### config.mk
export PLATFORM = asap7
export DESIGN_NAME = memory_load_unit
export DESIGN_NICKNAME = d
export VERILOG_FILES = /design/src/rtl/memory_load_unit.sv
export SDC_FILE = /design/constraint.sdc
export NUM_CORES = 1
export LEC_CHECK = 0
export BUFFER_PORTS_ARGS = -buffer_cell BUFx3_ASAP7_75t_R
export CAP_MARGIN = 30
export CORE_MARGIN = 1
export CORE_UTILIZATION = 50
export CORNER = TC
export DETAILED_ROUTE_END_ITERATION = 8
export PLACE_DENSITY_LB_ADDON = 0.1
export SYNTH_ARGS = -nofsm -noshare
export SYNTH_HDL_FRONTEND = slang
export SYNTH_SLANG_ARGS = --single-unit
### constraint.sdc
# times in ps, capacitances in fF
create_clock -name clk -period 624 [get_ports clk]
set_input_delay 156 -clock clk [delete_from_list [all_inputs] [get_ports clk]]
set_output_delay 156 -clock clk [all_outputs]
set_load 0.5 [all_outputs]
### src/rtl/memory_load_unit.sv
// Sequential load-data unit: issues one or two beat-aligned bus reads per load, merges
// beats for misaligned accesses and returns a sign/zero-extended result with error flag.
module memory_load_unit #(
    parameter int unsigned DATA_LEN = 64,
    parameter int unsigned ADDR_LEN = 32
) (
    input  logic                clk,
    input  logic                rst,
    input  logic                req_valid,
    output logic                req_ready,
    input  logic [ADDR_LEN-1:0] req_addr,
    input  logic [1:0]          req_size,
    input  logic                req_sign,
    output logic                bus_ar_valid,
    input  logic                bus_ar_ready,
    output logic [ADDR_LEN-1:0] bus_ar_addr,
    input  logic                bus_r_valid,
    output logic                bus_r_ready,
    input  logic [DATA_LEN-1:0] bus_r_data,
    input  logic                bus_r_err,
    output logic                resp_valid,
    input  logic                resp_ready,
    output logic [DATA_LEN-1:0] resp_data,
    output logic                resp_err
);

    localparam int unsigned BYTES = DATA_LEN / 8;
    localparam int unsigned OFF_W = $clog2(BYTES);

    typedef enum logic [2:0] {StIdle, StAr0, StR0, StAr1, StR1, StResp} state_e;

    state_e                state_q, state_d;
    logic [ADDR_LEN-1:0]   addr_q;
    logic [1:0]            size_q;
    logic                  sign_q;
    logic [DATA_LEN-1:0]   beat0_q;

    logic [OFF_W-1:0]      off;
    logic [OFF_W+1:0]      span;
    logic                  split;
    logic                  illegal;
    logic [ADDR_LEN-1:0]   base_addr;
    logic [2*DATA_LEN-1:0] merged;
    logic [DATA_LEN-1:0]   raw, mask, ext;
    logic                  msb;
    int unsigned           width;

    always_comb begin
        off       = addr_q[OFF_W-1:0];
        span      = (OFF_W+2)'(off) + ((OFF_W+2)'(1) << size_q);
        split     = span > (OFF_W+2)'(BYTES);
        illegal   = (DATA_LEN == 32) && (req_size == 2'b11);
        base_addr = addr_q & ~ADDR_LEN'(BYTES - 1);
        bus_ar_addr = (state_q == StAr1) ? base_addr + ADDR_LEN'(BYTES) : base_addr;

        // Second beat only exists in R1; a single-beat access merges against zero.
        merged = (state_q == StR1) ? {bus_r_data, beat0_q} : {{DATA_LEN{1'b0}}, bus_r_data};
        raw    = DATA_LEN'(merged >> {off, 3'b000});

        width = 32'd8 << size_q;
        mask  = '1;
        msb   = 1'b0;
        ext   = raw;
        if (width < DATA_LEN) begin
            mask = ~({DATA_LEN{1'b1}} << width);
            msb  = |(raw & (DATA_LEN'(1) << (width - 1)));
            ext  = (raw & mask) | ((sign_q && msb) ? ~mask : '0);
        end
    end

    always_comb begin
        state_d = state_q;
        case (state_q)
            StIdle:  if (req_valid) state_d = illegal ? StResp : StAr0;
            StAr0:   if (bus_ar_ready) state_d = StR0;
            StR0:    if (bus_r_valid) state_d = (bus_r_err || !split) ? StResp : StAr1;
            StAr1:   if (bus_ar_ready) state_d = StR1;
            StR1:    if (bus_r_valid) state_d = StResp;
            StResp:  if (resp_ready) state_d = StIdle;
            default: state_d = StIdle;
        endcase
    end

    always_ff @(posedge clk) begin
        if (rst) begin
            state_q      <= StIdle;
            req_ready    <= 1'b1;
            bus_ar_valid <= 1'b0;
            bus_r_ready  <= 1'b0;
            resp_valid   <= 1'b0;
            resp_data    <= '0;
            resp_err     <= 1'b0;
        end else begin
            state_q      <= state_d;
            req_ready    <= (state_d == StIdle);
            bus_ar_valid <= (state_d == StAr0) || (state_d == StAr1);
            bus_r_ready  <= (state_d == StR0) || (state_d == StR1);
            resp_valid   <= (state_d == StResp);

            if (state_q == StIdle && req_valid) begin
                addr_q <= req_addr;
                size_q <= req_size;
                sign_q <= req_sign;
                if (illegal) begin
                    resp_data <= '0;
                    resp_err  <= 1'b1;
                end
            end

            if (state_q == StR0 && bus_r_valid) begin
                beat0_q <= bus_r_data;
                if (bus_r_err) begin
                    resp_data <= '0;
                    resp_err  <= 1'b1;
                end else if (!split) begin
                    resp_data <= ext;
                    resp_err  <= 1'b0;
                end
            end

            if (state_q == StR1 && bus_r_valid) begin
                resp_data <= bus_r_err ? '0 : ext;
                resp_err  <= bus_r_err;
            end
        end
    end

endmodule

# Word-level counts from Yosys, hierarchy flattened
# Cells that the tools add are included.
# op_classes
mux,21
magnitude_cmp,2
addsub,3
bitwise_logic,6
eq_ne,11
reduce_logical,15
n_shift,5
# op_table
op,count
64-bit two-way mux,7
64-bit bitwise AND,2
128-bit two-way mux,1
64-bit NOT,2
128-bit by 6-bit >> shifter with 64-bit output,1
64-bit OR,1
64-bit OR reduction,1
1-bit by 32-bit << shifter with 64-bit output (first input constant),1
64-bit by 32-bit << shifter with 64-bit output (first input constant),1
32-bit by 4-bit adder with 32-bit output (second input constant),1
32-bit by 7-bit less-than comparator with 1-bit output (second input constant),1
32-bit two-way mux,1
4-bit by 2-bit << shifter with 32-bit output (first input constant),1
32-bit by 1-bit subtractor with 32-bit output (second input constant),1
3-bit two-way mux,7
3-bit one-hot mux with 6 select lines,1
3-bit by 2-bit == test with 1-bit output (second input constant),4
3-bit == test (second input constant),4
3-bit by 1-bit == test with 1-bit output (second input constant),2
3-bit logical NOT,2
2-bit AND reduction,3
3-bit by 5-bit adder with 5-bit output,1
5-bit by 4-bit > comparator with 1-bit output (second input constant),1
1-bit by 2-bit << shifter with 5-bit output (first input constant),1
7 further kinds,15
# totals
regBits,171
elab_cells,74
input_bits,106
output_inout_bits,101

# Longest topological paths before layout
# Gate-level depths: netlist of the first run.
# logic_depth
depth_word,13
mapped_depth,11
ltp_nobuf,8

# Worst setup path before layout of the first run
# Ideal clock, no wire load.
# synth_path
path_type,register to output
startpoint,register state_q[2]
endpoint,output port bus_ar_addr[31]
required_ps,468.0
t_arrival_ps,411.6
n_path_buf,1
path_stages_with_launch,10
path_slack_ps,56.4
path_cell_list,DFFHQNx1 INVx2 BUFx3 OR5x1 OR4x1 OR4x1 OR4x1 OR5x1 NOR2x1 XNOR2x1
# synth_via
elab_chain_len,2
# synth_rtl
element,line_no,text
"start, declared",32,"state_e state_q, state_d;"
"start signal, assigned",86,state_q <= StIdle;
"start signal, assigned",94,state_q <= state_d;
3-bit by 2-bit == test with 1-bit output,54,bus_ar_addr = (state_q == StAr1) ? base_addr + ADDR_LEN'(BYTES) : base_addr;
32-bit two-way mux,54,
"end, declared",16,"output logic [ADDR_LEN-1:0] bus_ar_addr,"
# Every way passes these cells.

# Final worst setup path of the first run
# layout_path
startpoint,register addr_q[3]
endpoint,output port bus_ar_addr[31]
# layout_via
elab_chain_len,2
# layout_rtl
element,line_no,text
"start, declared",33,logic [ADDR_LEN-1:0] addr_q;
"start signal, assigned",101,addr_q <= req_addr;
32-bit by 4-bit adder with 32-bit output,54,
32-bit two-way mux,54,
# Every way passes these cells.

==> results.cfg, run 1 <==
[placed_design]
place_congestion = 0.595
dpl_worst_slack_ps = 42.6
hpwl_um = 3460
io_buffers = 203

[worst_setup_path]
r2r_end = resp_data[18]
criticalPathCategory = register to output pin
rr_startpoint = state_q[2]
reg2reg_depth = 9
critPathLaunchType = register
crit_fanout = 3
crit_required_ps = 468
end_kind = output pin
worstPathArrival_ps = 478
r2r_slack_ps = 124
critPathLaunch = addr_q[3]

[timing]
timing.final.ws_setup_ps = -10.3
fin_crit_ps = 634
max_freq_mhz = 1580
rsz0062_at_grt = true
hold_viol_final = 0
relSlewSlack_pct = 18.3
fin_crit_sh_pct = 102
setup_viol = 4
worst_slew_pin_slew_ps = 262
slew_violations = 0
skew_ps = 5.77
setup_tns_ps = -24.5

[cells_and_area]
utilization_pct = 57.1
multiInputGateArea_um2 = 117
layout.area.seq_um2 = 50.0
antenna_cells = 0
final_common_cell = AO21x1
nNetsFinal = 1765
syn2layout_area_growth_pct = 12.1
drive_gt1_share_pct = 37.7
final_cell_mix = AO21x1, BUFx3, DFFHQNx1
fillers = 2034

[grt]
grt_max_degree = 149
grt_pass1_wl_um = 7220
grt_pass1_vias = 12800
overflow = 0
track_usage_pct = 12.6

[detailed_routing]
drt-pass1-iter-count = 4
via_per_inst = 8.32
avgRoutedWirePerCell_um = 2.65
vias = 15100
drt-initial-drc-count = 516
antenna_left = 0
wirelength_um = 4800
drc = 0

[cts]
insertion_delay_ps = 89
cts_num_sinks = 171
cts_root_buf = BUFx4
cts_tree = built
cts_buffer_depth = 2
ctsHoldBuffers = 0
cts.htree.levels = 4
cts_buffers = 17
path_clk_slew_ps = 18

[power_and_ir_drop]
p_int_w = 0.00102
power_frac_seq_pct = 34.9
p_total_w = 0.00154
power_frac_comb_pct = 42.0
p_sw_w = 0.000520
power.density_mw_per_mm2 = 7430
leakage_nw = 188
pwr-share-clk_pct = 23.0
p_sw_share_pct = 33.9
vdd_drop_max_mv = 2.47

[synthesis]
synthArstFlopShare_pct = 0
syn_area_um2 = 184
synth_area_per_cell_um2 = 0.119
ys_types = 34
ys_seq_area_share_pct = 27.1
yosys_warnings = 1
syn_inst = 1547
ys.flop_type = DFFHQNx1
ys_ff_latch = 171

[worst_hold_path]
hold_class = register to register
hold_end = resp_data[3]
hp-start = resp_data[3]
min_path_cells = 2

[floorplanning]
start_util_pct = 50.9
die_w_um = 21.2
num_rows = 70
core_area_um2 = 362
io_pins = 207
die_area_um2 = 449
die_h_um = 21.2

[run]
cap_viol_max_count = 0

[status]
violations = setup timing
status = finished with violations
## logic make-up after synthesis
family | Yosys count | share of synthesized area, %
AO/OA/AOI/OAI | 603 | 38.9
AND/OR/NAND/NOR | 446 | 22.2
buffers and inverters | 301 | 9.63
flip-flops | 171 | 27.1
XOR/XNOR | 25 | 2.18
other | 1 | 0.0237
## cells in the mapped netlist (2+ instances only)
master | instances | area, um^2
XOR2x2 | 18 | 2.89
OR2x2 | 13 | 1.14
NAND2x1 | 12 | 1.05
AND5x1 | 3 | 0.350
OR3x1 | 55 | 4.81
OR4x1 | 9 | 0.919
OA21x2 | 66 | 6.74
INVx1 | 144 | 6.30
NOR3x1 | 8 | 1.28
NOR2x1 | 118 | 10.3
BUFx2 | 155 | 11.3
XNOR2x2 | 6 | 0.962
OAI22x1 | 8 | 1.17
OR5x1 | 7 | 0.816
AO32x1 | 11 | 1.28
AOI22x1 | 2 | 0.292
AND4x1 | 62 | 6.33
AO21x1 | 251 | 22.0
OAI21x1 | 24 | 2.80
AOI211x1 | 26 | 4.55
OA211x2 | 81 | 9.45
AO221x1 | 37 | 5.39
AO211x2 | 46 | 10.7
AOI21x1 | 37 | 4.32
AND2x2 | 98 | 8.57
AND3x1 | 60 | 5.25
OA31x2 | 13 | 2.84
DFFHQNx1 | 171 | 49.9
## per-layer routing
metal	share of wire, %	wire length (um)	global-route usage (%)
M3	42	2020	21.2
M6	0	0	0
M7	0	0	0
M2	44	2090	33.9
M5	2.9	137	3.18
M4	11	547	3.70
## worst max path at each step
stage	to	slack [ps]	cells past startpoint
final	bus_ar_addr[31]	-10	9
after global routing	bus_ar_addr[31]	-27	9
after CTS	bus_ar_addr[31]	-22	9
after detailed placement	bus_ar_addr[17]	43	10
after global placement	bus_ar_addr[31]	43	9
after floorplan	bus_ar_addr[31]	56	9
## cell type report
type | instances | area share, %
Timing Repair Buffer | 247 | 10.9
Tap cell | 140 | 1.97
Clock buffer | 26 | 3.04
Inverter | 145 | 3.10
Sequential cell | 171 | 24.2
Clock inverter | 6 | 0.275
Tie cell | 3 | 0.0635
Multi-Input combinational cell | 1074 | 56.4
## state kept, by name, summed over array words and instances, names as in the netlist
register and flops:
addr_q 32, beat0_q 64, bus_ar_valid 1, bus_r_ready 1, req_ready 1, resp_data 64, resp_err 1, resp_valid 1
sign_q 1, size_q 2, state_q 3
## power groups by stage
stage	clock (W)	combinational [W]	sequential, W
global route	0.000366	0.000672	0.000542
CTS	0.000357	0.000639	0.000537
floorplan	0	0.000545	0.000537
global placement	0	0.000631	0.000549
detailed placement	0	0.000634	0.000550
finish	0.000353	0.000646	0.000537
## stage by stage
step	hold WS, ps	cells	instance area [um^2]
after floorplan	67.2	1549	184
after global placement	68.9	1768	199
after detailed placement	70.0	1768	199
after CTS	70.1	1808	206
after global routing	71.0	1812	207
final	69.3	1812	207
## critical path: stages (launching register included)
cell and delay (ps):
DFFHQNx1 55, OR3x1 31, OR5x1 46, OR4x1 45
OR4x1 46, OR4x1 48, OR5x1 54, NOR2x1 19
XNOR2x1 24, BUFx3 19
## repair_timing
action	CTS	global route
endpoints found under the hold margin	0	0
setup endpoints to repair	9	6
pin swaps	10	7
resized for setup	1	3
setup buffers	8	4
Power figures use the tool's default switching activity.
==> inputs of run 2 (changes only) <==
--- a/config.mk
+++ b/config.mk
@@ -11,7 +11,8 @@
 export CORE_UTILIZATION = 50
 export CORNER = TC
 export DETAILED_ROUTE_END_ITERATION = 8
-export PLACE_DENSITY_LB_ADDON = 0.1
+export PLACE_DENSITY = 0.73
+export SETUP_SLACK_MARGIN = 5.0
 export SYNTH_ARGS = -nofsm -noshare
 export SYNTH_HDL_FRONTEND = slang
 export SYNTH_SLANG_ARGS = --single-unit
==> run 2 against run 1 <==
Compared with the run above:
- the flow now finishes without violations
- setup slack improved by 11 ps
- fmax up 1.8%
- combinational power shrank 0.8%
- count of clock-buffer cells in the layout decreased by 3
==> results.cfg, run 2 (same netlist as run 1, synthesis figures left out) <==
[run]
cap_viol_max_count = 0

[power_and_ir_drop]
leakage_nw = 184
p_total_w = 0.00148
power.density_mw_per_mm2 = 7240
vdd_drop_max_mv = 2.43

[cts]
cts_num_sinks = 171
insertion_delay_ps = 90
path_clk_slew_ps = 19
cts_tree = built
cts_buffer_depth = 2
cts.htree.levels = 4
cts_buffers = 17
cts_root_buf = BUFx4

[cells_and_area]
nNetsFinal = 1760
layout.area.seq_um2 = 50.0
top_regs = beat0_q x64, resp_data x64, addr_q x32
antenna_cells = 0
multiInputGateArea_um2 = 117
final_cell_mix = AO21x1, BUFx3, DFFHQNx1
fillers = 1985
drive_gt1_share_pct = 37.6
utilization_pct = 56.5
final_common_cell = AO21x1
syn2layout_area_growth_pct = 11.1

[worst_setup_path]
rr_startpoint = state_q[1]
cpPeakStageDelay_ps = 54
worstPathArrival_ps = 467
cpMostUsedCell = OR4x1
critPathLaunchType = register
critPathSlowestCell = DFFHQNx1
crit_fanout = 3
critPathLaunch = addr_q[4]
path_cells = OR3x1, OR5x1, OR4x1, OR4x1, OR4x1, OR5x1, NOR2x1, XNOR2x1, BUFx3
crit_required_ps = 468
reg2reg_depth = 10
criticalPathCategory = register to output pin
end_kind = output pin
r2r_slack_ps = 67
r2r_end = resp_data[17]
critical_path.endpoint = bus_ar_addr[31]

[grt]
grt_max_degree = 129
overflow = 0
track_usage_pct = 12.4
grt_pass1_vias = 12900
grt_pass1_wl_um = 7140

[floorplanning]
die_h_um = 21.2
die_w_um = 21.2
start_util_pct = 50.9
num_rows = 70
io_pins = 207
die_area_um2 = 449
core_area_um2 = 362

[placed_design]
place_congestion = 0.599
hpwl_um = 3430
io_buffers = 203

[detailed_routing]
avgRoutedWirePerCell_um = 2.62
antenna_left = 0
wirelength_um = 4740
wl_m3_um = 2020
via_per_inst = 8.33
wl_m4_um = 642
drt-initial-drc-count = 548
drc = 0
vias = 15000
routedLengthm2_um = 1890
drt-pass1-iter-count = 6

[timing]
fin_crit_sh_pct = 99.8
skew_ps = 7.41
relSlewSlack_pct = 20.0
max_freq_mhz = 1610
rsz0062_at_grt = true
worst_slew_pin_slew_ps = 256
hold_viol_final = 0
setup_viol = 0
slew_violations = 0
fin_crit_ps = 623

[status]
status = finished clean

[worst_hold_path]
min_path_cells = 2
hold_class = register to register
## run 2: worst min-delay path by stage
stage	end	slack [ps]	startpoint
final	resp_data[2]	70	resp_data[2]
after global routing	resp_data[2]	71	resp_data[2]
after CTS	resp_data[2]	70	resp_data[2]
after detailed placement	resp_data[2]	70	resp_data[2]
after global placement	resp_data[4]	69	resp_data[4]
after floorplan	resp_data[39]	67	resp_data[39]
## run 2: layer usage
metal	GRT usage, %	up-vias	share of wire, %
M5	3.46	4	3.4
M3	21.4	1137	43
M1	-	5733	-
M7	0	-	0
M2	31.4	7995	40
M6	0.430	0	0.34
M4	4.50	176	14
## run 2: final cells by class
| cell class | instances | share of cell area (%) |
|---|---|---|
| sequential | 171 | 24.4 |
| multi-input combinational | 1074 | 57.0 |
| clock buffer | 23 | 2.34 |
| tap | 140 | 1.99 |
| inverter | 145 | 3.13 |
| clock inverter | 9 | 0.434 |
| tie | 3 | 0.0641 |
| timing repair buffer | 242 | 10.7 |
## run 2: stage by stage
stage,TNS [ps],instance area (um^2),instances,hold slack (ps),setup WS [ps]
after floorplan,0,184,1549,67.2,56.4
after global routing,-62.1,205,1807,71.2,-16.0
after detailed placement,0,198,1760,70.3,35.0
after global placement,0,198,1760,69.2,38.3
after CTS,-6.55,204,1802,70.2,-3.65
final,0,205,1807,70.2,1.22
## run 2: where the power goes
group	internal (W)	switching (W)
combinational	0.000330	0.000311
clock	0.000169	0.000134
sequential	0.000465	0.0000754
## run 2: critical path, delay by kind of cell (launching register included)
kind	cells	cell delay (ps)
simple gates	7	280
flops	1	54
xor+xnor	1	24
buf+inv	1	19
## run 2: timing repair
item,in CTS,in global routing
cloned,0,0
resized for setup,0,1
hold buffers,0,0
setup buffers,10,5
setup endpoints to repair,11,7
pin swaps,14,12
==> inputs of run 3 (changes only) <==
--- a/config.mk
+++ b/config.mk
@@ -11,7 +11,7 @@
 export CORE_UTILIZATION = 50
 export CORNER = TC
 export DETAILED_ROUTE_END_ITERATION = 8
-export PLACE_DENSITY = 0.73
+export PLACE_DENSITY = 0.8
 export SETUP_SLACK_MARGIN = 5.0
 export SYNTH_ARGS = -nofsm -noshare
 export SYNTH_HDL_FRONTEND = slang
==> run 3 against run 2 <==
Compared with the run above:
- the flow now finishes with violations (setup timing)
- sequential share of layout area down 0.12 points
- die area is the same
- power increased by 1.8%
- largest cell class unchanged
==> results.cfg, run 3 (same netlist as run 1, synthesis figures left out) <==
[status]
status = finished with violations
violations = setup timing

[floorplanning]
die_w_um = 21.2
core_area_um2 = 362
start_util_pct = 50.9
num_rows = 70
die_h_um = 21.2
die_area_um2 = 449
io_pins = 207

[cts]
path_clk_slew_ps = 18
cts_tree = built
cts_root_buf = BUFx4
insertion_delay_ps = 89
cts_buffers = 17
cts_buffer_depth = 2
cts.htree.levels = 4
ctsHoldBuffers = 0
cts_num_sinks = 171

[worst_setup_path]
r2r_end = resp_data[16]
critPathSlowestCell = DFFHQNx1
crit_required_ps = 468
rr_startpoint = state_q[1]
worstPathArrival_ps = 469
reg2reg_depth = 10
cpMostUsedCell = OR4x1
end_kind = output pin
critPathLaunch = addr_q[4]
critPathLaunchType = register
path_cells = OR3x1, OR5x1, OR4x1, OR4x1, OR4x1, OR5x1, NOR2x1, XNOR2x1, BUFx3
r2r_slack_ps = 70
crit_fanout = 3
criticalPathCategory = register to output pin
critical_path.endpoint = bus_ar_addr[31]
cpPeakStageDelay_ps = 55

[timing]
setup_tns_ps = -1.03
setup_viol = 1
rsz0062_at_grt = true
worst_slew_pin_slew_ps = 269
timing.final.ws_setup_ps = -1.03
fin_crit_ps = 625
hold_viol_final = 0
slew_violations = 0
skew_ps = 6.35
relSlewSlack_pct = 15.8
hold-worst-slack_ps = 69.9
max_freq_mhz = 1600
fin_crit_sh_pct = 100

[placed_design]
hpwl_um = 3410
dpl_worst_slack_ps = 33.0
place_area_um2 = 197
place_congestion = 0.590
io_buffers = 203

[cells_and_area]
syn2layout_area_growth_pct = 11.7
drive_gt1_share_pct = 37.5
final_cell_mix = AO21x1, BUFx3, DFFHQNx1
nNetsFinal = 1761
top_regs = beat0_q x64, resp_data x64, addr_q x32
final_common_cell = AO21x1
fin_area_um2 = 206
fillers = 1829
antenna_cells = 0

[grt]
grt_pass1_vias = 12800
grt_max_degree = 130
grt_pass1_wl_um = 7020
track_usage_pct = 12.1
overflow = 0

[detailed_routing]
drc = 0
antenna_left = 0
drt-initial-drc-count = 474
vias = 15200
via_per_inst = 8.39
drt-pass1-iter-count = 4
wirelength_um = 4660
avgRoutedWirePerCell_um = 2.58

[power_and_ir_drop]
power.density_mw_per_mm2 = 7340
leakage_nw = 185
vdd_drop_max_mv = 2.61

[worst_hold_path]
hold_class = register to register

[run]
cap_viol_max_count = 0
run 3: metrics by stage:
step                      power (W)  utilization [%]  std cells
final                       0.00151             56.8       1808
after global routing        0.00155             56.8       1808
after CTS                   0.00150             56.5       1801
after detailed placement    0.00118             54.5       1759
after global placement      0.00117             54.5       1759
after floorplan             0.00108                -       1549
run 3: where the power goes:
part	internal, W	total (W)	switching (W)
combinational	0.000331	0.000641	0.000310
clock	0.000197	0.000332	0.000135
sequential	0.000465	0.000538	0.0000734
run 3: how the worst min path moves through the flow:
| stage | from | end | depth (start not counted) |
|---|---|---|---|
| after floorplan | resp_data[39] | resp_data[39] | 2 |
| after global placement | resp_data[0] | resp_data[0] | 2 |
| after detailed placement | resp_data[6] | resp_data[6] | 2 |
| after CTS | resp_data[6] | resp_data[6] | 2 |
| after global routing | resp_data[2] | resp_data[2] | 2 |
| final | resp_data[6] | resp_data[6] | 2 |
run 3: area by class of cell:
class	instances	area, um^2	share of cell area, %
Tap cell	140	4.08	1.98
Clock inverter	7	0.919	0.446
Inverter	145	6.42	3.12
Multi-Input combinational cell	1074	117	56.7
Sequential cell	171	50.0	24.3
Timing Repair Buffer	243	22.0	10.7
Clock buffer	25	5.63	2.73
Tie cell	3	0.131	0.0638
run 3: repair_timing:
action	4_1_cts	5_1_grt
setup buffers	10	6
pin swaps	13	10
setup endpoints to repair	10	8
resized for setup	0	0
run 3: worst max-delay path: cells and delay by family (launching register included):
kind	cells	cell delay (ps)
xor+xnor	1	24
buf+inv	1	19
flops	1	55
simple gates	7	281
run 3: layer usage:
metal / global-route usage, % / vias to the layer above / wire length, um
M7: 0 / - / 0
M6: 0 / 0 / 6
M2: 31.1 / 7989 / 1790
M1: - / 5736 / -
M4: 4.37 / 170 / 700
M3: 20.7 / 1266 / 1990
M5: 3.55 / 4 / 171
